This design was run with a modified .lib file in place of the original IHP SG13G2 PDK's. Gate delays, capacitances and power were changed (see the excerpt below), so these are not the results of the original IHP SG13G2. The PDK's .lef, .gds and wire RC files are unchanged.

`src/rtl/rf_ctrl_pkg.sv`:
```
// Shared types and widths for the register-file write path.
// Used by the write-back arbiter and by the register file's decode logic.
package rf_ctrl_pkg;

  localparam int RF_AW = 4;
  localparam int RF_DW = 32;

  typedef enum logic [1:0] {
    FULL = 2'b00,
    HIGH = 2'b01,
    LOW  = 2'b10,
    LI32 = 2'b11
  } wr_mode_t;

  typedef enum logic {
    IDLE  = 1'b0,
    LI_HI = 1'b1
  } arb_state_t;

endpackage

```
`src/rtl/rf_wr_arbiter_if.sv`:
```
// Write-back request channel: one requester (master) presents a write, the arbiter (slave) accepts it.
interface rf_wr_arbiter_if;
  import rf_ctrl_pkg::*;

  logic             valid;
  logic             ready;
  logic [RF_AW-1:0] dst;
  logic [RF_DW-1:0] data;
  wr_mode_t         mode;

  modport master (output valid, dst, data, mode, input ready);
  modport slave  (input valid, dst, data, mode, output ready);

endinterface

```
`src/rtl/rf_wr_arbiter_rr_arb2.sv`:
```
// Two-way round-robin arbiter; a grant is also the accept, so the pointer moves on every grant.
module rr_arb2 (
  input  logic clk,
  input  logic rst_n,
  input  logic en_i,
  input  logic a_valid_i,
  input  logic b_valid_i,
  output logic a_gnt_o,
  output logic b_gnt_o
);

  // last_b_q = 1 means port B was granted last, so A wins the next tie.
  logic last_b_q, last_b_d;

  // NOTE: every variable written here gets a value on every path first, so no latch is inferred.
  always_comb begin
    a_gnt_o  = en_i && a_valid_i && (!b_valid_i || last_b_q);
    b_gnt_o  = en_i && b_valid_i && (!a_valid_i || !last_b_q);
    last_b_d = last_b_q;
    if (a_gnt_o)      last_b_d = 1'b0;
    else if (b_gnt_o) last_b_d = 1'b1;
  end

  // NOTE: sequential state uses <= so every flop samples pre-edge values regardless of block order.
  always_ff @(posedge clk or negedge rst_n) begin
    if (!rst_n) last_b_q <= 1'b1;
    else        last_b_q <= last_b_d;
  end

endmodule

```
`src/rtl/rf_wr_arbiter.sv`:
```
// Arbitrates ALU (A) and load-return (B) write-backs onto the register file's single registered write port.
module rf_wr_arbiter
  import rf_ctrl_pkg::*;
(
  input  logic             clk,
  input  logic             rst_n,
  rf_wr_arbiter_if.slave   a,
  rf_wr_arbiter_if.slave   b,
  output logic             rf_wr,
  output logic [RF_AW-1:0] rf_wr_dst,
  output logic [RF_DW-1:0] rf_wr_data,
  output logic             rf_high,
  output logic             rf_low,
  output logic             busy
);

  localparam logic [0:0] S_IDLE  = IDLE;
  localparam logic [0:0] S_LI_HI = LI_HI;

  logic [0:0]       state_q, state_d;
  logic             wr_q, wr_d;
  logic [RF_AW-1:0] dst_q, dst_d;
  logic [RF_DW-1:0] data_q, data_d;
  logic             high_q, high_d;
  logic             low_q, low_d;
  logic             li_q, li_d;
  logic [15:0]      li_hi_q, li_hi_d;

  logic             a_gnt, b_gnt;
  logic [RF_AW-1:0] sel_dst;
  logic [RF_DW-1:0] sel_data;
  wr_mode_t         sel_mode;

  // Gating with rst_n keeps both readys low for the whole reset pulse.
  rr_arb2 u_arb (
    .clk       (clk),
    .rst_n     (rst_n),
    .en_i      (rst_n && (state_q == S_IDLE)),
    .a_valid_i (a.valid),
    .b_valid_i (b.valid),
    .a_gnt_o   (a_gnt),
    .b_gnt_o   (b_gnt)
  );

  assign a.ready  = a_gnt;
  assign b.ready  = b_gnt;
  assign sel_dst  = a_gnt ? a.dst  : b.dst;
  assign sel_data = a_gnt ? a.data : b.data;
  assign sel_mode = a_gnt ? a.mode : b.mode;

  always_comb begin
    state_d = S_IDLE;
    wr_d    = 1'b0;
    dst_d   = dst_q;
    data_d  = data_q;
    high_d  = 1'b0;
    low_d   = 1'b0;
    li_d    = 1'b0;
    li_hi_d = li_hi_q;
    if (state_q == S_LI_HI) begin
      wr_d   = 1'b1;
      data_d = {16'b0, li_hi_q};
      high_d = 1'b1;
      li_d   = 1'b1;
    end else if (a_gnt || b_gnt) begin
      wr_d  = 1'b1;
      dst_d = sel_dst;
      unique case (sel_mode)
        FULL: data_d = sel_data;
        HIGH: begin
          data_d = {16'b0, sel_data[15:0]};
          high_d = 1'b1;
        end
        LOW: begin
          data_d = {16'b0, sel_data[15:0]};
          low_d  = 1'b1;
        end
        LI32: begin
          // Phase 1 is a plain full write of the low half; the high half is merged next cycle.
          data_d  = {16'b0, sel_data[15:0]};
          li_d    = 1'b1;
          li_hi_d = sel_data[31:16];
          state_d = S_LI_HI;
        end
      endcase
    end
  end

  always_ff @(posedge clk or negedge rst_n) begin
    if (!rst_n) begin
      state_q <= S_IDLE;
      wr_q    <= 1'b0;
      dst_q   <= '0;
      data_q  <= '0;
      high_q  <= 1'b0;
      low_q   <= 1'b0;
      li_q    <= 1'b0;
      li_hi_q <= '0;
    end else begin
      state_q <= state_d;
      wr_q    <= wr_d;
      dst_q   <= dst_d;
      data_q  <= data_d;
      high_q  <= high_d;
      low_q   <= low_d;
      li_q    <= li_d;
      li_hi_q <= li_hi_d;
    end
  end

  assign rf_wr      = wr_q;
  assign rf_wr_dst  = dst_q;
  assign rf_wr_data = data_q;
  assign rf_high    = high_q;
  assign rf_low     = low_q;
  // li_q marks either LI32 phase on the outputs, so busy spans both output cycles.
  assign busy       = (state_q == S_LI_HI) || li_q;

endmodule
```
`src/flat_wrapper.sv`:
```
// flat-port wrapper written by rule: the top's interface ports become plain ports
module rf_wr_arbiter_flat import rf_ctrl_pkg::*;
  (clk, rst_n, rf_wr, rf_wr_dst, rf_wr_data, rf_high, rf_low, busy, a_valid, a_dst, a_data, a_mode, a_ready, b_valid, b_dst, b_data, b_mode, b_ready);
  rf_wr_arbiter_if a_i ();
  rf_wr_arbiter_if b_i ();
  input  logic clk;
  input  logic rst_n;
  output logic rf_wr;
  output logic [RF_AW-1:0] rf_wr_dst;
  output logic [RF_DW-1:0] rf_wr_data;
  output logic rf_high;
  output logic rf_low;
  output logic busy;
  input wire logic [$bits(a_i.valid)-1:0] a_valid;
  input wire logic [$bits(a_i.dst)-1:0] a_dst;
  input wire logic [$bits(a_i.data)-1:0] a_data;
  input wire logic [$bits(a_i.mode)-1:0] a_mode;
  output wire logic [$bits(a_i.ready)-1:0] a_ready;
  input wire logic [$bits(b_i.valid)-1:0] b_valid;
  input wire logic [$bits(b_i.dst)-1:0] b_dst;
  input wire logic [$bits(b_i.data)-1:0] b_data;
  input wire logic [$bits(b_i.mode)-1:0] b_mode;
  output wire logic [$bits(b_i.ready)-1:0] b_ready;
  assign a_i.valid = a_valid;
  assign a_i.dst = a_dst;
  assign a_i.data = a_data;
  assign a_i.mode = a_mode;
  assign a_ready = a_i.ready;
  assign b_i.valid = b_valid;
  assign b_i.dst = b_dst;
  assign b_i.data = b_data;
  assign b_i.mode = b_mode;
  assign b_ready = b_i.ready;
  rf_wr_arbiter u_core (.clk(clk), .rst_n(rst_n), .a(a_i), .b(b_i), .rf_wr(rf_wr), .rf_wr_dst(rf_wr_dst), .rf_wr_data(rf_wr_data), .rf_high(rf_high), .rf_low(rf_low), .busy(busy));
endmodule
```
`config.mk`:
```
export PLATFORM = ihp-sg13g2
export DESIGN_NAME = rf_wr_arbiter_flat
export DESIGN_NICKNAME = d
export VERILOG_FILES = /design/src/rtl/rf_ctrl_pkg.sv /design/src/rtl/rf_wr_arbiter_if.sv /design/src/rtl/rf_wr_arbiter_rr_arb2.sv /design/src/rtl/rf_wr_arbiter.sv /design/src/flat_wrapper.sv
export SDC_FILE = /design/constraint.sdc
export NUM_CORES = 1
export LEC_CHECK = 0
export BUFFER_PORTS_ARGS = -buffer_cell sg13g2_buf_2
export CAP_MARGIN = 20
export CORE_ASPECT_RATIO = 0.6
export CORE_UTILIZATION = 55
export DETAILED_ROUTE_END_ITERATION = 8
export LIB_FILES = /design/modified/sg13g2_stdcell_typ_1p20V_25C.lib
export PLACE_DENSITY = 0.93
export SYNTH_ARGS = -nofsm -noshare
export SYNTH_HDL_FRONTEND = slang
export SYNTH_HIERARCHICAL = 1
export SYNTH_SLANG_ARGS = --single-unit
```
`constraint.sdc`:
```
create_clock -name clk -period 1.7 [get_ports clk]
set_input_delay 0.34 -clock clk [delete_from_list [all_inputs] [get_ports clk]]
set_output_delay 0.34 -clock clk [all_outputs]
set_load 0.01 [all_outputs]
```
`ihp-sg13g2_excerpts/config.mk`:
```
# Excerpt of ihp-sg13g2/config.mk
# A value set with ?= is a default, which the design's own settings replace.
export DONT_USE_CELLS += \
sg13g2_lgcp_1 \
sg13g2_sighold \
sg13g2_slgcp_1 \
sg13g2_dfrbp_2
export IO_PLACER_V ?= Metal2
export IO_PLACER_H ?= Metal3
export CORE_MARGIN ?= 17.5
export PLACE_DENSITY ?= 0.65
export MIN_ROUTING_LAYER    ?= Metal2
export MAX_ROUTING_LAYER    ?= Metal5
```
`ihp-sg13g2_excerpts/tech.lef`:
```
# Excerpt of ihp-sg13g2/lef/sg13g2_tech.lef
LAYER Metal2
  TYPE ROUTING ;
  DIRECTION VERTICAL ;
  PITCH 0.48 ;
  WIDTH 0.20 ;
END Metal2
LAYER Metal3
  TYPE ROUTING ;
  DIRECTION HORIZONTAL ;
  PITCH 0.42 ;
  WIDTH 0.20 ;
END Metal3
LAYER Metal4
  TYPE ROUTING ;
  DIRECTION VERTICAL ;
  PITCH 0.48 ;
  WIDTH 0.20 ;
END Metal4
LAYER Metal5
  TYPE ROUTING ;
  DIRECTION HORIZONTAL ;
  PITCH 0.42 ;
  WIDTH 0.20 ;
END Metal5
# Excerpt of ihp-sg13g2/lef/sg13g2_stdcell.lef
SITE CoreSite
  CLASS CORE ;
  SIZE 0.48 BY 3.78 ;
END CoreSite
```
`ihp-sg13g2_excerpts/setRC.tcl`:
```
# Excerpt of ihp-sg13g2/setRC.tcl
# kohm/um and pF/um, for estimates until the routed wires are extracted.
set_layer_rc -layer Metal2 -resistance 2.53519E-03 -capacitance 1.69121E-04
set_layer_rc -layer Metal3 -resistance 1.54329E-03 -capacitance 1.82832E-04
set_layer_rc -layer Metal4 -resistance 6.31424E-04 -capacitance 1.66454E-04
set_layer_rc -layer Metal5 -resistance 6.84051E-04 -capacitance 8.57431E-05
set_wire_rc -signal -resistance 2.07259E-03 -capacitance 1.73072E-04
set_wire_rc -clock -resistance 2.48603E-03 -capacitance 1.44812E-04
```
`ihp-sg13g2_excerpts/modified/cells.lib`:
```
/* modified .lib: these are not the original PDK's values */
/* Excerpt of the modified library that the flow read. It holds, for a selection of cell families,
   the type with the most instances after synthesis of run 1. Some cells of the worst setup path
   after layout of run 1 are included. Delay tables are given for some arcs of that path, cut to the
   rows and columns near its slews and loads. Of an arc's conditions, only those that set its delay
   on the path are kept. Further tables are examples, with their first few index points only.
   Everything else is left out. */
/* /design/modified/sg13g2_stdcell_typ_1p20V_25C.lib (modified) */
library (sg13g2_stdcell_typ_1p20V_25C) {
  delay_model : table_lookup;
  capacitive_load_unit (1,pf);
  leakage_power_unit : "1pW";
  time_unit : "1ns";
  voltage_unit : "1V";
  nom_voltage : 1.2;
  power_lut_template (POWER_7x7ds1) {
    variable_1 : input_transition_time;
    variable_2 : total_output_net_capacitance;
  }
  lu_table_template (TIMING_DELAY_7x7ds1) {
    variable_1 : input_net_transition;
    variable_2 : total_output_net_capacitance;
  }
  power_lut_template (passive_POWER_7x1ds1) {
    variable_1 : input_transition_time;
  }
  cell (sg13g2_a21oi_1) {
    area : 9.072;
    pin (Y) {
      direction : "output";
      function : "!((A1*A2)+B1)";
      max_capacitance : 0.3;
      timing () {
        related_pin : "B1";
        timing_sense : negative_unate;
        timing_type : combinational;
        when : "(A1 * !A2)";
        cell_rise (TIMING_DELAY_7x7ds1) {
          index_1 ("0.0186, 0.0966");
          index_2 ("0.001, 0.0234");
          values ( \
            "0.0331888, 0.133412", \
            "0.0536057, 0.159839" \
          );
        }
      }
    }
    pin (A1) {
      direction : "input";
      capacitance : 0.00286322;
    }
    pin (A2) {
      direction : "input";
      capacitance : 0.00289702;
    }
    pin (B1) {
      direction : "input";
      capacitance : 0.00273438;
    }
  }
  cell (sg13g2_a22oi_1) {
    area : 10.8486;
    cell_leakage_power : 61.1006;
    pin (Y) {
      direction : "output";
      function : "!((A1*A2)+(B1*B2))";
      max_capacitance : 0.3;
    }
    pin (A1) {
      direction : "input";
      capacitance : 0.00294843;
    }
    pin (A2) {
      direction : "input";
      capacitance : 0.00294091;
    }
    pin (B1) {
      direction : "input";
      capacitance : 0.00288598;
    }
    pin (B2) {
      direction : "input";
      capacitance : 0.00286462;
    }
  }
  cell (sg13g2_and3_1) {
    area : 12.7008;
    cell_leakage_power : 73.331;
    pin (X) {
      direction : "output";
      function : "(A*B*C)";
      max_capacitance : 0.3;
      timing () {
        related_pin : "A";
        timing_sense : positive_unate;
        timing_type : combinational;
        cell_rise (TIMING_DELAY_7x7ds1) {
          index_1 ("0.0186, 0.0966");
          index_2 ("0.001, 0.0234, 0.039");
          values ( \
            "0.0818094, 0.150612, 0.190619", \
            "0.110747, 0.180014, 0.220283" \
          );
        }
      }
    }
    pin (A) {
      direction : "input";
      capacitance : 0.00240893;
    }
    pin (B) {
      direction : "input";
      capacitance : 0.00238869;
    }
    pin (C) {
      direction : "input";
      capacitance : 0.00239636;
    }
  }
  cell (sg13g2_buf_1) {
    area : 7.2576;
    cell_leakage_power : 86.0473;
    pin (X) {
      direction : "output";
      function : "A";
      max_capacitance : 0.3;
      timing () {
        related_pin : "A";
        timing_sense : positive_unate;
        timing_type : combinational;
        cell_rise (TIMING_DELAY_7x7ds1) {
          index_1 ("0.0186, 0.0966, 0.174");
          index_2 ("0.0234, 0.039");
          values ( \
            "0.0887925, 0.122346", \
            "0.114906, 0.148514", \
            "0.1315, 0.165044" \
          );
        }
      }
    }
    pin (A) {
      direction : "input";
      capacitance : 0.00239919;
    }
  }
  cell (sg13g2_buf_2) {
    area : 9.072;
    pin (X) {
      direction : "output";
      function : "A";
      max_capacitance : 0.6;
      timing () {
        related_pin : "A";
        timing_sense : positive_unate;
        timing_type : combinational;
        cell_rise (TIMING_DELAY_7x7ds1) {
          index_1 ("0.0966, 0.174, 0.3294");
          index_2 ("0.001, 0.0468");
          values ( \
            "0.0720015, 0.126837", \
            "0.0906544, 0.14663", \
            "0.11765, 0.176882" \
          );
        }
      }
    }
    pin (A) {
      direction : "input";
      capacitance : 0.00277642;
    }
  }
  cell (sg13g2_dfrbpq_1) {
    area : 48.9888;
    cell_leakage_power : 229.732;
    pin (Q) {
      direction : "output";
      function : "IQ";
      max_capacitance : 0.3;
      timing () {
        related_pin : "CLK";
        timing_sense : non_unate;
        timing_type : rising_edge;
        cell_fall (TIMING_DELAY_7x7ds1) {
          index_1 ("0.0186, 0.0966");
          index_2 ("0.001, 0.0234, 0.039, 0.0648");
          values ( \
            "0.120342, 0.163112, 0.19011, 0.23467", \
            "0.149677, 0.192545, 0.21965, 0.264187" \
          );
        }
      }
    }
    pin (CLK) {
      direction : "input";
      capacitance : 0.00285277;
      internal_power () {
        rise_power (passive_POWER_7x1ds1) {
          index_1 ("0.0186, 0.0966, 0.174");
          values ( \
            "0.0114887, 0.0110869, 0.0111144" \
          );
        }
      }
    }
    pin (D) {
      direction : "input";
      capacitance : 0.00146221;
    }
    pin (RESET_B) {
      direction : "input";
      capacitance : 0.00523926;
    }
    ff (IQ,IQN) {
      clear : "RESET_B'";
      clocked_on : "CLK";
      next_state : "D";
    }
  }
  cell (sg13g2_inv_1) {
    area : 5.4432;
    cell_leakage_power : 26.4613;
    pin (Y) {
      direction : "output";
      function : "!(A)";
      max_capacitance : 0.3;
      timing () {
        related_pin : "A";
        timing_sense : negative_unate;
        timing_type : combinational;
        cell_rise (TIMING_DELAY_7x7ds1) {
          index_1 ("0.0186, 0.0966, 0.174");
          index_2 ("0.001, 0.0234, 0.039");
          values ( \
            "0.0164518, 0.0679175, 0.10251", \
            "0.0318667, 0.101903, 0.137874", \
            "0.0395674, 0.128824, 0.16899" \
          );
        }
      }
    }
    pin (A) {
      direction : "input";
      capacitance : 0.00332624;
    }
  }
  cell (sg13g2_mux2_1) {
    area : 18.144;
    cell_leakage_power : 150.267;
    pin (X) {
      direction : "output";
      function : "(!S*A0)+(S*A1)";
      max_capacitance : 0.3;
      timing () {
        related_pin : "A0";
        timing_sense : positive_unate;
        timing_type : combinational;
        cell_rise (TIMING_DELAY_7x7ds1) {
          index_1 ("0.0186, 0.0966");
          index_2 ("0.001, 0.0234, 0.039");
          values ( \
            "0.0466575, 0.0883638, 0.114579", \
            "0.0676308, 0.109534, 0.135806" \
          );
        }
      }
      internal_power () {
        related_pin : "S";
        rise_power (POWER_7x7ds1) {
          index_1 ("0.0186, 0.0966");
          index_2 ("0.001, 0.0234, 0.039");
          values ( \
            "0.00726142, 0.0075659, 0.0075879", \
            "0.00718834, 0.00747738, 0.0075241" \
          );
        }
      }
    }
    pin (A0) {
      direction : "input";
      capacitance : 0.00294738;
    }
    pin (A1) {
      direction : "input";
      capacitance : 0.00305769;
    }
    pin (S) {
      direction : "input";
      capacitance : 0.00535333;
    }
  }
  cell (sg13g2_nand2_1) {
    area : 7.2576;
    pin (Y) {
      direction : "output";
      function : "!(A*B)";
      max_capacitance : 0.3;
      timing () {
        related_pin : "B";
        timing_sense : negative_unate;
        timing_type : combinational;
        cell_fall (TIMING_DELAY_7x7ds1) {
          index_1 ("0.0186, 0.0966, 0.174");
          index_2 ("0.001, 0.0234");
          values ( \
            "0.0308536, 0.112794", \
            "0.0525311, 0.145253", \
            "0.0650947, 0.172796" \
          );
        }
      }
    }
    pin (A) {
      direction : "input";
      capacitance : 0.0031168;
    }
    pin (B) {
      direction : "input";
      capacitance : 0.00321637;
    }
  }
  cell (sg13g2_nand2b_1) {
    area : 9.072;
    cell_leakage_power : 91.3188;
    pin (Y) {
      direction : "output";
      function : "!(!A_N*B)";
      max_capacitance : 0.3;
    }
    pin (A_N) {
      direction : "input";
      capacitance : 0.00242155;
    }
    pin (B) {
      direction : "input";
      capacitance : 0.0032674;
    }
  }
  cell (sg13g2_nor2_1) {
    area : 7.2576;
    cell_leakage_power : 43.9495;
    pin (Y) {
      direction : "output";
      function : "!(A+B)";
      max_capacitance : 0.3;
    }
    pin (A) {
      direction : "input";
      capacitance : 0.00349678;
    }
    pin (B) {
      direction : "input";
      capacitance : 0.00335692;
    }
  }
  cell (sg13g2_nor2b_1) {
    area : 9.072;
    pin (Y) {
      direction : "output";
      function : "!(A+!B_N)";
      max_capacitance : 0.3;
      timing () {
        related_pin : "A";
        timing_sense : negative_unate;
        timing_type : combinational;
        cell_rise (TIMING_DELAY_7x7ds1) {
          index_1 ("0.0186, 0.0966");
          index_2 ("0.001, 0.0234");
          values ( \
            "0.0286108, 0.136151", \
            "0.0471858, 0.164722" \
          );
        }
      }
    }
    pin (A) {
      direction : "input";
      capacitance : 0.003362;
    }
    pin (B_N) {
      direction : "input";
      capacitance : 0.00260582;
    }
  }
  cell (sg13g2_o21ai_1) {
    area : 9.072;
    cell_leakage_power : 54.4552;
    pin (Y) {
      direction : "output";
      function : "!((A1+A2)*B1)";
      max_capacitance : 0.3;
      timing () {
        related_pin : "A1";
        timing_sense : negative_unate;
        timing_type : combinational;
        cell_rise (TIMING_DELAY_7x7ds1) {
          index_1 ("0.0186, 0.0966");
          index_2 ("0.001, 0.0234");
          values ( \
            "0.0461206, 0.154303", \
            "0.0657903, 0.176662" \
          );
        }
      }
      internal_power () {
        related_pin : "B1";
        rise_power (POWER_7x7ds1) {
          index_1 ("0.0186, 0.0966, 0.174");
          index_2 ("0.001, 0.0234");
          values ( \
            "0.00253743, 0.0033069", \
            "0.00230764, 0.00295326", \
            "0.0025298, 0.00273652" \
          );
        }
      }
    }
    pin (A1) {
      direction : "input";
      capacitance : 0.0043493;
    }
    pin (A2) {
      direction : "input";
      capacitance : 0.00430937;
    }
    pin (B1) {
      direction : "input";
      capacitance : 0.00414042;
    }
  }
  cell (sg13g2_or2_1) {
    area : 9.072;
    cell_leakage_power : 96.5118;
    pin (X) {
      direction : "output";
      function : "(A+B)";
      max_capacitance : 0.3;
      timing () {
        related_pin : "A";
        timing_sense : positive_unate;
        timing_type : combinational;
        cell_rise (TIMING_DELAY_7x7ds1) {
          index_1 ("0.0186, 0.0966");
          index_2 ("0.001, 0.0234, 0.039");
          values ( \
            "0.049039, 0.106437, 0.144223", \
            "0.0813714, 0.139224, 0.177057" \
          );
        }
      }
    }
    pin (A) {
      direction : "input";
      capacitance : 0.0025675;
    }
    pin (B) {
      direction : "input";
      capacitance : 0.002389;
    }
  }
}
```
Results with the modified .lib:
### Word-level counts from Yosys, hierarchy flattened

Index checks and enable logic that the tools add are counted.

* equal/unequal tests: 3
* reduce and logical (&&, ||, !) cells: 18
* multiplexer cells: 20
* bitwise operators: 1

Operators with widths (number)
* $mux 32: 3
* $pmux 32 s2: 1
* $mux 1: 14
* $logic_and 1x1->1: 5
* $eq 2x2->1 const B: 2
* $logic_or 1x1->1: 4
* $mux 4: 1
* $reduce_bool 2->1: 2
* $logic_not 1->1: 3
* $reduce_and 3->1: 1
* $reduce_or 3->1: 1
* $eq 2x1->1 const B: 1
* $logic_not 2->1: 1
* $mux 2: 1
* $reduce_and 2->1: 1
* $not 1->1: 1

* output and inout port bits: 42
* logic and storage cells: 51
* flip-flop bits (word level): 58
* bits of input ports: 80

### Longest topological paths before layout

Gate-level depths: netlist of run 1.

* word-level depth: 10
* gate-level depth with buffers: 11
* gate-level depth less buffers: 6

### Modules after synthesis

Netlist of run 1, hierarchy kept.

Modules (own cells, without submodules)
* rf_wr_arbiter: seq. area each 2792.4 um^2, cells an instance 314, instances 1, area each 5543.8 um^2
* rr_arb2: seq. area each 49.0 um^2, cells an instance 8, instances 1, area each 108.9 um^2

### Least setup slack after synthesis of run 1

Ideal clock, no wire load.

* path kind: register to register
* start point: register u_core.state_q
* end point: register u_core.li_hi_q[10]
* required time: 1.604 ns
* period minus slack after synthesis: 1.223 ns
* arrival: 1.127 ns
* library setup time: 0.096 ns
* buffers on the path: 4
* cell stages (with the launch flop): 11
* slack: 0.477 ns
* path through: dfrbpq_1 > buf_2 > buf_1 > nor2b_1 > nand2_1 > a21oi_1 > nor2b_2 > nand3_1 > buf_4 > buf_4 > a22oi_1

* elaborated cells between the ends (all ways): 11
* classes of those cells: eq/ne (1); mux (2); bitwise (1); reduce/logical (7)

RTL lines
* start, declared: line rf_wr_arbiter.sv:20 `logic [0:0] state_q, state_d;`
* start signal, assigned: line rf_wr_arbiter.sv:100 `state_q <= state_d;`
* $not 1->1 (no line)
* $logic_and 1x1->1: line rf_wr_arbiter.sv:38 `.en_i (rst_n && (state_q == S_IDLE)),`
* $logic_and 1x1->1 (2 in series): line rf_wr_arbiter_rr_arb2.sv:18 `b_gnt_o = en_i && b_valid_i && (!a_valid_i || !last_b_q);`
* via b_ready: line flat_wrapper.sv:23 `output wire logic [$bits(b_i.ready)-1:0] b_ready;`
* $logic_or 1x1->1: line rf_wr_arbiter.sv:65 `end else if (a_gnt || b_gnt) begin`
* $reduce_and 3->1 (no line)
* end signal, assigned: line rf_wr_arbiter.sv:107 `li_hi_q <= li_hi_d;`
* end, declared: line rf_wr_arbiter.sv:27 `logic [15:0] li_hi_q, li_hi_d;`

The timed path passes the listed nets, and every way through them passes these cells.
A chain may end at the register's enable or synchronous reset.

### Worst setup path after layout of run 1

* start point: register u_core.state_q
* end point: output a_ready

* longest elaborated chain between the ends: 4

RTL lines
* $not 1->1 (no line)
* $logic_and 1x1->1: line rf_wr_arbiter.sv:38
* $logic_and 1x1->1 (2 in series): line rf_wr_arbiter_rr_arb2.sv:17 `a_gnt_o = en_i && a_valid_i && (!b_valid_i || last_b_q);`
* end, declared: line flat_wrapper.sv:18 `output wire logic [$bits(a_i.ready)-1:0] a_ready;`

Every way passes these cells.

### Cells and area after synthesis of run 1, for the excerpt's cell types

Cells by type
* dfrbpq_1: number 58, area of all instances 2841.4 um^2
* o21ai_1: number 53, area of all instances 480.8 um^2
* mux2_1: number 32, area of all instances 580.6 um^2
* nand2b_1: number 32, area of all instances 290.3 um^2
* a22oi_1: number 26, area of all instances 282.1 um^2
* nand2_1: number 25, area of all instances 181.4 um^2
* a21oi_1: number 19, area of all instances 172.4 um^2
* nor2_1: number 19, area of all instances 137.9 um^2
* buf_1: number 10, area of all instances 72.6 um^2
* buf_2: number 6, area of all instances 54.4 um^2
* nor2b_1: number 6, area of all instances 54.4 um^2
* inv_1: number 3, area of all instances 16.3 um^2
* or2_1: number 2, area of all instances 18.1 um^2
* and3_1: number 1, area of all instances 12.7 um^2
* types not in the excerpt (9): number 30, area of all instances 457.2 um^2
* total: number 322, area of all instances 5652.7 um^2

### Slew, load and delay along the final worst setup path of run 1

Loads are pin plus wire capacitance. Wire resistance can move a delay away from a plain table lookup.

* path kind: register to output
* launch clock arrival: 0.2547 ns

Arcs
* dfrbpq_1: pins CLK -> Q, transitions rise -> fall, input wire delay 0.0000 ns, input slew 0.0239 ns, output load 0.0308 pF, arc delay 0.1778 ns, arrival at the output 0.4325 ns
* nor2b_1: pins A -> Y, transitions fall -> rise, input wire delay 0.0003 ns, input slew 0.0780 ns, output load 0.0125 pF, arc delay 0.1018 ns, arrival at the output 0.5346 ns
* nand2_1: pins B -> Y, transitions rise -> fall, input wire delay 0.0001 ns, input slew 0.1006 ns, output load 0.0068 pF, arc delay 0.0774 ns, arrival at the output 0.6120 ns
* a21oi_1: pins B1 -> Y, transitions fall -> rise, input wire delay 0.0000 ns, input slew 0.0498 ns, output load 0.0115 pF, arc delay 0.0895 ns, arrival at the output 0.7016 ns
* buf_1: pins A -> X, transitions rise -> rise, input wire delay 0.0000 ns, input slew 0.0902 ns, output load 0.0289 pF, arc delay 0.1241 ns, arrival at the output 0.8257 ns
* buf_1: pins A -> X, transitions rise -> rise, input wire delay 0.0006 ns, input slew 0.0953 ns, output load 0.0325 pF, arc delay 0.1337 ns, arrival at the output 0.9601 ns
* buf_2: pins A -> X, transitions rise -> rise, input wire delay 0.0002 ns, input slew 0.1065 ns, output load 0.0127 pF, arc delay 0.0884 ns, arrival at the output 1.0487 ns

* arrival: 1.0488 ns
* required time: 1.3600 ns
* slack: 0.3112 ns

Results with the modified .lib:
==> run_results.csv, run 1 <==
group,metric,value,unit
grt,grt_pass1_vias,3198,
run_status,outcome,"finished with violations",
die,nWellTaps,0,
cts,htree_num_levels,4,
synthesis,synth_cell_types,23,
route,num_vias,2943,
power_and_ir_drop,ir_drop,7.27,mV
setup_path,worst_ep_arrival_time,1.05,ns
setup_path,r2r_cells,7,
sta,setup_violations,0,
setup_path,cp-end-kind,"output pin",
grt,antenna_found_initial,0,
synthesis,yosysWarnings,5,
die,pin_count,122,
synthesis,synth_seq_cells,58,
route,first_pass_iters,4,
synthesis,avgSynthCellArea,17.6,um^2
route,drt_iter0_markers,181,
final_layout,layoutNonFillerInstCount,490,
setup_path,cp_slowest_stage_delay,0.18,ns
final_layout,post_route_cells_drive_above_1_share,0.318,
cts,tritoncts,"built",
final_layout,fill_cells,432,
hold_path,holdPathEnd,"u_core/rf_wr_data[28]$_DFFE_PN0P_",
setup_path,crit_type,"flop to output pin",
sta,hold_viol_final,0,
cts,clockRootBuffer,"buf_4",
setup_path,slowest_stage,"dfrbpq_1",
cts,cts_hold_buffers,0,
sta,slew_headroom,0.862,
sta,drv_fanout,1,
hold_path,min-delay-path-class,"flop to flop",
power_and_ir_drop,p_per_area,597,mW/mm^2
setup_path,start_kind,"flop",
synthesis,synth_fp_nets,402,
final_layout,stdcell_area,0.00720,mm^2
setup_path,crit_chain,"nor2b_1 > nand2_1 > a21oi_1 > buf_1 > buf_1 > buf_2",
die,row_count,20,
placement,gp_congestion,0.591,
synthesis,syn_inst,322,
final_layout,final_cell_mix,"buf_2, dfrbpq_1, o21ai_1",
placement,dp_cells,467,
grt,grt_overflow,0,
placement,numPortBuffers,121,
cts,numClockSinks,58,
final_layout,area_delta_synth_final,27.4,%
die,fp.dieArea,0.0188,mm^2
sta,finalSetupTns,0,ns
power_and_ir_drop,finalPower,4300,uW
cts,cts_setup_buffers,0,
route,postRouteAntennaNets,0,
die,dieHeight,114,um
setup_path,reg2reg_slack,0.45,ns
cts,clock_latency,0.25,ns
sta,min_period_over_period,0.817,
grt,grtUsageTotal,0.102,
placement,post-dp-hpwl,11.3,mm
placement,dpl_cell_area,0.00676,mm^2
setup_path,crit_top_cell,"buf_1",
route,drt-total-wl,13.8,mm
cts,clock_path_buffers,2,
final_layout,n_antenna_cell,0,
setup_path,r2r-end,"u_core/li_hi_q[11]$_DFFE_PN0P_",
flow_run,maxCapViolCount,0,
sta,report.final.slew_viol_count,0,
sta,layout_min_cycle_time,1.39,ns
final_layout,final_common_cell,"buf_2",
synthesis,ys_seq_area_frac,0.503,
route,drc,0,
cts,cts_made_buffers,17,
sta,rsz0062_at_grt,"no",
power_and_ir_drop,total_leakage_power,0.115,uW
hold_path,hold_start,"u_core/rf_wr_data[28]$_DFFE_PN0P_",
sta,fin_ws,0.311,ns
grt,grt_pass1_wl,20.8,mm
run_status,violations,"fanout limit",
setup_path,required,1.36,ns
sta,skew,0.00495,ns
setup_path,reg2reg_from,"u_core/state_q$_DFF_PN0_",
placement,pre_cts_ws,0.269,ns
grt,grt_max_degree,17,
sta,worst_pin_slew,0.345,ns
setup_path,crit_path_max_fanout,7,
cts,post_cts_resized,0,
sta,timing.fmax,0.720,GHz
synthesis,syn_area,0.00565,mm^2
final_layout,final_nets,566,
route,vias_per_cell,6.01,
die,start_util,0.573,
die,core_area,0.00987,mm^2
cts,path_clk_slew,0.02,ns
hold_path,hold_path_depth,2,
route,route.detailed.wl_per_inst,28.1,um
die,dieWidth,166,um
## power by group
part	internal [uW]	total [uW]	switching, uW
Sequential	2360	2480	129
Clock	624	1030	407
Combinational	375	788	414
## cell type report
cell class              count  area (um^2)  share of cell area
clock buffers              23          446              0.0619
inverters                   3         16.3             0.00227
multi-input cells         233         2410               0.334
flip-flops and latches     58         2840               0.394
repair buffers            173         1490               0.207
## cell usage after synthesis
cell type	number	area [um^2]
a21oi_1	19	172
nand2_1	25	181
and2_1	1	9.07
inv_1	3	16.3
o21ai_1	53	481
nand3b_1	2	25.4
a22oi_1	26	282
nand2_2	9	98.0
buf_4	5	72.6
nor2b_2	1	12.7
buf_2	6	54.4
and3_1	1	12.7
nor2_1	19	138
dfrbpq_1	58	2840
buf_1	10	72.6
buf_16	1	45.4
nor3_2	1	16.3
mux2_1	32	581
buf_8	6	142
or2_1	2	18.1
nand3_1	4	36.3
nand2b_1	32	290
nor2b_1	6	54.4
## cells by family (layout without fill, tap and decap cells)
| group | Yosys count | in the layout | share of synthesized area |
|---|---|---|---|
| and+or+nand+nor | 103 | 103 | 0.158 |
| AOI/OAI and AO/OA | 98 | 98 | 0.165 |
| DFF | 58 | 58 | 0.503 |
| muxes | 32 | 32 | 0.103 |
| buffers and inverters | 31 | 199 | 0.0713 |
## stage by stage
step | utilization | hold WS (ns)
6_report | 0.730 | 0.215
5_1_grt | 0.730 | 0.225
4_1_cts | 0.730 | 0.219
3_5_place_dp | 0.685 | 0.214
3_3_place_gp | 0.685 | 0.212
2_1_floorplan | - | 0.208
## critical path, delay by kind of cell (launching register included)
kind,cells,cell delay [ns]
AND/OR/NAND/NOR,2,0.18
AO/OA/AOI/OAI,1,0.09
flip-flops,1,0.18
buffers and inverters,3,0.34
## worst max path at each step
| stage | from | to | cells past startpoint |
|---|---|---|---|
| 6_report | u_core/state_q$_DFF_PN0_ | a_ready | 6 |
| 5_1_grt | u_core/state_q$_DFF_PN0_ | a_ready | 6 |
| 4_1_cts | u_core/state_q$_DFF_PN0_ | a_ready | 6 |
| 3_5_place_dp | rst_n | u_core/li_hi_q[11]$_DFFE_PN0P_ | 8 |
| 3_3_place_gp | rst_n | u_core/li_hi_q[10]$_DFFE_PN0P_ | 8 |
| 2_1_floorplan | u_core/state_q$_DFF_PN0_ | u_core/li_hi_q[10]$_DFFE_PN0P_ | 10 |
## registers in the layout, summed over array words and instances (netlist names)
register	cells
u_core/rf_wr_data	32
u_core/li_hi_q	16
u_core/rf_wr_dst	4
u_core/li_q	1
u_core/rf_high	1
u_core/rf_low	1
u_core/rf_wr	1
u_core/state_q	1
u_core/u_arb/last_b_q	1
## per-layer routing
| layer | up-vias | routed length, um | track usage |
|---|---|---|---|
| Metal1 | 1501 | - | - |
| Metal2 | 1386 | 6000 | 0.214 |
| Metal3 | 53 | 7600 | 0.194 |
| Metal4 | 3 | 155 | 0 |
| Metal5 | - | 16 | 0 |
Note: power is estimated with default switching activity, not from simulation.
==> inputs of run 2 (changes only) <==
- CORE_UTILIZATION: 55 -> 46
- PLACE_DENSITY: 0.93 -> 0.84
- clock period: 1.7 -> 1.1 ns (I/O delays scaled with it)
Results with the modified .lib:
==> run 2 against run 1 <==
  * Sequential share of layout area is 2.8 points lower
  * Worst setup slack worse by 0.25 ns
  * The run still ends with fanout limit unresolved
  * Largest cell class unchanged
  * Register-to-register slack worse by 0.35 ns
  * Critical endpoint unchanged
  * Largest power group unchanged
  * Cell area is 7.7% higher
  * Total power increased by 81%
  * Critical path type unchanged
  * Clock skew barely moved
==> run_results.csv, run 2 (synthesized netlist as in run 1, its figures left out) <==
group,metric,value,unit
final_layout,area_delta_synth_final,37.3,%
sta,drv_fanout,1,
die,pin_count,122,
sta,skew,0.00475,ns
final_layout,layoutNonFillerInstCount,498,
final_layout,stdcell_area,0.00776,mm^2
sta,slew_headroom,0.925,
cts,tritoncts,"built",
sta,timing.fmax,0.959,GHz
final_layout,multi_input_area,0.00243,mm^2
die,row_count,22,
placement,dp_cells,470,
grt,grt_pass1_wl,21.3,mm
power_and_ir_drop,p_seq_frac,0.496,
power_and_ir_drop,total_leakage_power,0.163,uW
run_status,outcome,"finished with violations",
setup_path,cp-end-kind,"output pin",
sta,layout_min_cycle_time,1.04,ns
placement,numPortBuffers,121,
sta,hold_viol_final,0,
final_layout,n_antenna_cell,0,
power_and_ir_drop,power_frac_clock,0.341,
final_layout,largest_reg_flops,32,
route,first_pass_iters,4,
final_layout,fin_util,0.655,
setup_path,worst_ep_arrival_time,0.82,ns
setup_path,required,0.88,ns
cts,clock_latency,0.22,ns
final_layout,post_route_cells_drive_above_1_share,0.351,
die,nWellTaps,0,
sta,report.final.slew_viol_count,0,
die,core_area,0.0119,mm^2
die,dieHeight,121,um
die,fp.dieArea,0.0215,mm^2
route,vias_per_cell,5.91,
cts,cts_made_buffers,17,
final_layout,seq_area,0.00284,mm^2
power_and_ir_drop,p_per_area,1000,mW/mm^2
power_and_ir_drop,ir_drop,47.9,mV
flow_run,maxCapViolCount,0,
power_and_ir_drop,power_switching_share,0.216,
power_and_ir_drop,finalPower,7770,uW
final_layout,final_common_cell,"buf_2",
hold_path,min-delay-path-class,"input pin to flop",
setup_path,crit_path_max_fanout,8,
cts,htree_num_levels,4,
placement,gp_congestion,0.563,
run_status,violations,"fanout limit",
power_and_ir_drop,internal_power,6090,uW
die,start_util,0.477,
placement,dpl_cell_area,0.00689,mm^2
sta,finalSetupTns,0,ns
sta,worst_pin_slew,0.187,ns
final_layout,final_cell_mix,"buf_2, dfrbpq_1, o21ai_1",
grt,grt_overflow,0,
cts,numClockSinks,58,
grt,grt_max_degree,17,
die,dieWidth,178,um
power_and_ir_drop,p_switching,1680,uW
route,drc,0,
grt,antenna_found_initial,0,
cts,path_clk_slew,0.02,ns
setup_path,crit_type,"flop to output pin",
grt,grt_pass1_vias,3154,
final_layout,final_nets,574,
placement,post-dp-hpwl,11.5,mm
route,drt-total-wl,14.2,mm
route,num_vias,2944,
route,postRouteAntennaNets,0,
cts,clock_path_buffers,2,
cts,clockRootBuffer,"buf_8",
sta,setup_violations,0,
sta,min_period_over_period,0.948,
route,route.detailed.wl_per_inst,28.5,um
grt,grtUsageTotal,0.0912,
setup_path,start_kind,"flop",
route,drt_iter0_markers,113,
final_layout,fill_cells,601,
cts,cts_hold_buffers,0,
power_and_ir_drop,comb_power_share,0.163,
==> run 2: cell count changes in the layout (fill, tap and decap cells not counted), sizes merged <==
cell / previous run / this run
buf: 196 / 204
==> run 2: layout make-up <==
| cell class | count | share of cell area |
|---|---|---|
| flip-flops and latches | 58 | 0.366 |
| multi-input cells | 233 | 0.313 |
| repair buffers | 181 | 0.215 |
| clock buffers | 23 | 0.104 |
| inverters | 3 | 0.00210 |
==> run 2: timing repair <==
action	CTS	global route
gates resized for setup	4	2
setup endpoints to repair	1	2
setup buffers	0	5
pin swaps	0	1
==> run 2: power by group through the flow <==
| stage | Combinational (uW) | Sequential, uW | Clock, uW |
|---|---|---|---|
| floorplan | 697 | 3850 | 0 |
| global placement | 1190 | 3850 | 0 |
| detailed placement | 1230 | 3870 | 0 |
| CTS | 1250 | 3860 | 2670 |
| global route | 1380 | 3900 | 2780 |
| finish | 1260 | 3860 | 2650 |
==> run 2: worst paths after layout <==
check	depth (start not counted)	start	slack, ns	endpoint
setup / recovery	6	u_core/state_q$_DFF_PN0_	0.06	a_ready
min in group asynchronous	2	rst_n	0.30	u_core/li_hi_q[10]$_DFFE_PN0P_
max in group asynchronous	4	rst_n	0.39	u_core/li_hi_q[4]$_DFFE_PN0P_
hold / removal	3	a_dst[2]	0.15	u_core/rf_wr_dst[2]$_DFFE_PN0P_
setup reg to reg	8	u_core/state_q$_DFF_PN0_	0.10	u_core/rf_wr_data[0]$_DFFE_PN0P_
hold reg to reg	2	u_core/rf_wr_data[20]$_DFFE_PN0P_	0.22	u_core/rf_wr_data[20]$_DFFE_PN0P_
==> run 2: metrics by stage <==
stage	setup WS, ns	hold WS (ns)
3_3_place_gp	0.00883	0.212
4_1_cts	0.0241	0.142
2_1_floorplan	0.00827	0.208
5_1_grt	-0.0108	0.144
3_5_place_dp	-0.0183	0.215
6_report	0.0577	0.153
==> run 2: worst max-delay path, cell delays in order (launching register included) <==
cell,delay [ns]
dfrbpq_2,0.15
nor2b_2,0.07
nand2_2,0.06
a21oi_2,0.09
buf_8,0.08
buf_2,0.08
buf_2,0.07
==> run 2: routing by layer <==
layer | track usage | wire length [um]
Metal2 | 0.203 | 6500
Metal3 | 0.166 | 7390
Metal4 | 0 | 308
Metal5 | 0 | 0
==> inputs of run 3 (changes only) <==
--- a/constraint.sdc
+++ b/constraint.sdc
@@ -3,2 +3,2 @@
 set_output_delay 0.22 -clock clk [all_outputs]
-set_load 0.01 [all_outputs]
+set_load 0.1 [all_outputs]
Results with the modified .lib:
==> run 3 against run 2 <==
  * The run still ends with fanout limit unresolved
  * Routed wire length about the same
  * Cell area rose by 1.8%
  * Clock power up 5%
  * Worst hold slack got worse by 0.0031 ns
  * Sequential share of layout area is 0.65 points lower
  * Via count up 0.68%
  * Critical endpoint unchanged
  * Largest power group unchanged
  * Highest routed layer is now Metal5
==> run_results.csv, run 3 (synthesized netlist as in run 1, its figures left out) <==
group,metric,value,unit
die,nWellTaps,0,
setup_path,crit_path_max_fanout,8,
setup_path,reg2reg_from,"u_core/state_q$_DFF_PN0_",
die,fp.dieArea,0.0215,mm^2
power_and_ir_drop,finalPower,8850,uW
setup_path,crit_type,"flop to output pin",
route,postRouteAntennaNets,0,
sta,hold_viol_final,0,
final_layout,final_common_cell,"buf_2",
placement,post-dp-hpwl,11.2,mm
final_layout,n_antenna_cell,0,
flow_run,maxCapViolCount,0,
route,first_pass_iters,4,
hold_path,holdPathEnd,"u_core/rf_wr_dst[0]$_DFFE_PN0P_",
cts,numClockSinks,58,
cts,tritoncts,"built",
die,dieHeight,121,um
sta,skew,0.00728,ns
cts,cts_hold_buffers,0,
route,drc,0,
grt,antenna_found_initial,0,
sta,rsz0062_at_grt,"no",
route,drt_iter0_markers,217,
run_status,violations,"fanout limit",
setup_path,reg2reg_slack,0.11,ns
route,drt-total-wl,14.2,mm
grt,grt_overflow,0,
setup_path,r2r-end,"u_core/rf_wr_dst[1]$_DFFE_PN0P_",
die,row_count,22,
setup_path,crit_chain,"nor2b_2 > nand2_1 > a21oi_2 > buf_8 > buf_8",
setup_path,r2r_cells,9,
sta,layout_min_cycle_time,1.02,ns
final_layout,post_route_cells_drive_above_1_share,0.357,
power_and_ir_drop,p_per_area,1120,mW/mm^2
final_layout,final_nets,571,
sta,timing.fmax,0.976,GHz
setup_path,slowest_stage,"dfrbpq_2",
setup_path,cp_slowest_stage_delay,0.16,ns
placement,numPortBuffers,121,
final_layout,layoutNonFillerInstCount,504,
die,core_area,0.0119,mm^2
run_status,outcome,"finished with violations",
die,dieWidth,178,um
placement,dp_cells,472,
final_layout,largest_reg_flops,32,
sta,drv_fanout,1,
hold_path,hold_start,"a_dst[0]",
die,pin_count,122,
sta,setup_violations,0,
hold_path,min-delay-path-class,"input pin to flop",
setup_path,worst_ep_arrival_time,0.80,ns
hold_path,hold_path_depth,3,
final_layout,area_delta_synth_final,39.7,%
cts,cts_made_buffers,17,
placement,gp_congestion,0.552,
cts,clockRootBuffer,"buf_8",
cts,clock_latency,0.22,ns
sta,slew_headroom,0.925,
grt,grtUsageTotal,0.0910,
setup_path,crit_buf_inv,2,
setup_path,required,0.88,ns
grt,grt_max_degree,17,
power_and_ir_drop,total_leakage_power,0.163,uW
route,vias_per_cell,5.88,
route,num_vias,2964,
cts,path_clk_slew,0.02,ns
setup_path,path_delay_family,"buffers and inverters",
final_layout,final_cell_mix,"buf_2, dfrbpq_1, o21ai_1",
setup_path,cp-end-kind,"output pin",
cts,htree_num_levels,4,
grt,grt_pass1_vias,3166,
setup_path,crit_top_cell,"buf_8",
sta,report.final.slew_viol_count,0,
route,route.detailed.wl_per_inst,28.2,um
die,start_util,0.477,
grt,grt_pass1_wl,21.6,mm
sta,whs,0.150,ns
sta,worst_pin_slew,0.189,ns
sta,min_period_over_period,0.932,
setup_path,start_kind,"flop",
cts,clock_path_buffers,2,
power_and_ir_drop,ir_drop,6.97,mV
[run 3: worst max path at each step]
stage                              from                                end  slack (ns)  depth (start not counted)
4_1_cts        u_core/state_q$_DFF_PN0_                            a_ready        0.01                          5
6_report       u_core/state_q$_DFF_PN0_                            a_ready        0.08                          5
3_3_place_gp                      rst_n  u_core/rf_wr_data[15]$_DFFE_PN0P_        0.04                          9
5_1_grt        u_core/state_q$_DFF_PN0_    u_core/rf_wr_dst[1]$_DFFE_PN0P_       0.002                          9
3_5_place_dp                      rst_n    u_core/rf_wr_dst[1]$_DFFE_PN0P_      -0.004                         10
2_1_floorplan  u_core/state_q$_DFF_PN0_     u_core/li_hi_q[10]$_DFFE_PN0P_       -0.11                         10
[run 3: layout make-up]
type | instances | area (um^2)
Timing Repair Buffer | 178 | 1740
Sequential cell | 58 | 2840
Clock buffer | 32 | 869
Fill cell | 571 | 3960
Inverter | 3 | 16.3
Multi-Input combinational cell | 233 | 2430
[run 3: metrics by stage]
| step | TNS, ns | setup slack [ns] | cell area, um^2 | utilization |
|---|---|---|---|---|
| after CTS | 0 | 0.0107 | 7890 | 0.665 |
| after detailed placement | -0.00612 | -0.00384 | 7010 | 0.592 |
| final | 0 | 0.0753 | 7900 | 0.666 |
| after global placement | 0 | 0.0404 | 7010 | 0.592 |
| after global routing | 0 | 0.00174 | 7900 | 0.666 |
| after floorplan | -5.13 | -0.114 | 5750 | - |
[run 3: power by group]
part           total, uW  internal [uW]  switching (uW)
sequential          3830           3640             187
clock               2770           1910             862
combinational       2250            636            1620
total               8850           6190            2670
[run 3: tightest hold or removal path: stages]
cell and delay [ns]:
buf_2 0.04, a22oi_1 0.04, o21ai_1 0.02
[run 3: timing repair]
item / in CTS / in global routing
setup endpoints to repair: 1 / 1
resized for setup: 1 / 2
setup buffers: 0 / 0
endpoints found under the hold margin: 0 / 0
pin swaps: 0 / 0
[run 3: routing by layer]
layer / global-route usage / wire length, um / part of all wire
Metal2: 0.214 / 6810 / 0.48
Metal4: 0 / 522 / 0.037
Metal3: 0.156 / 6830 / 0.48
Metal5: 0 / 24 / 0.0017
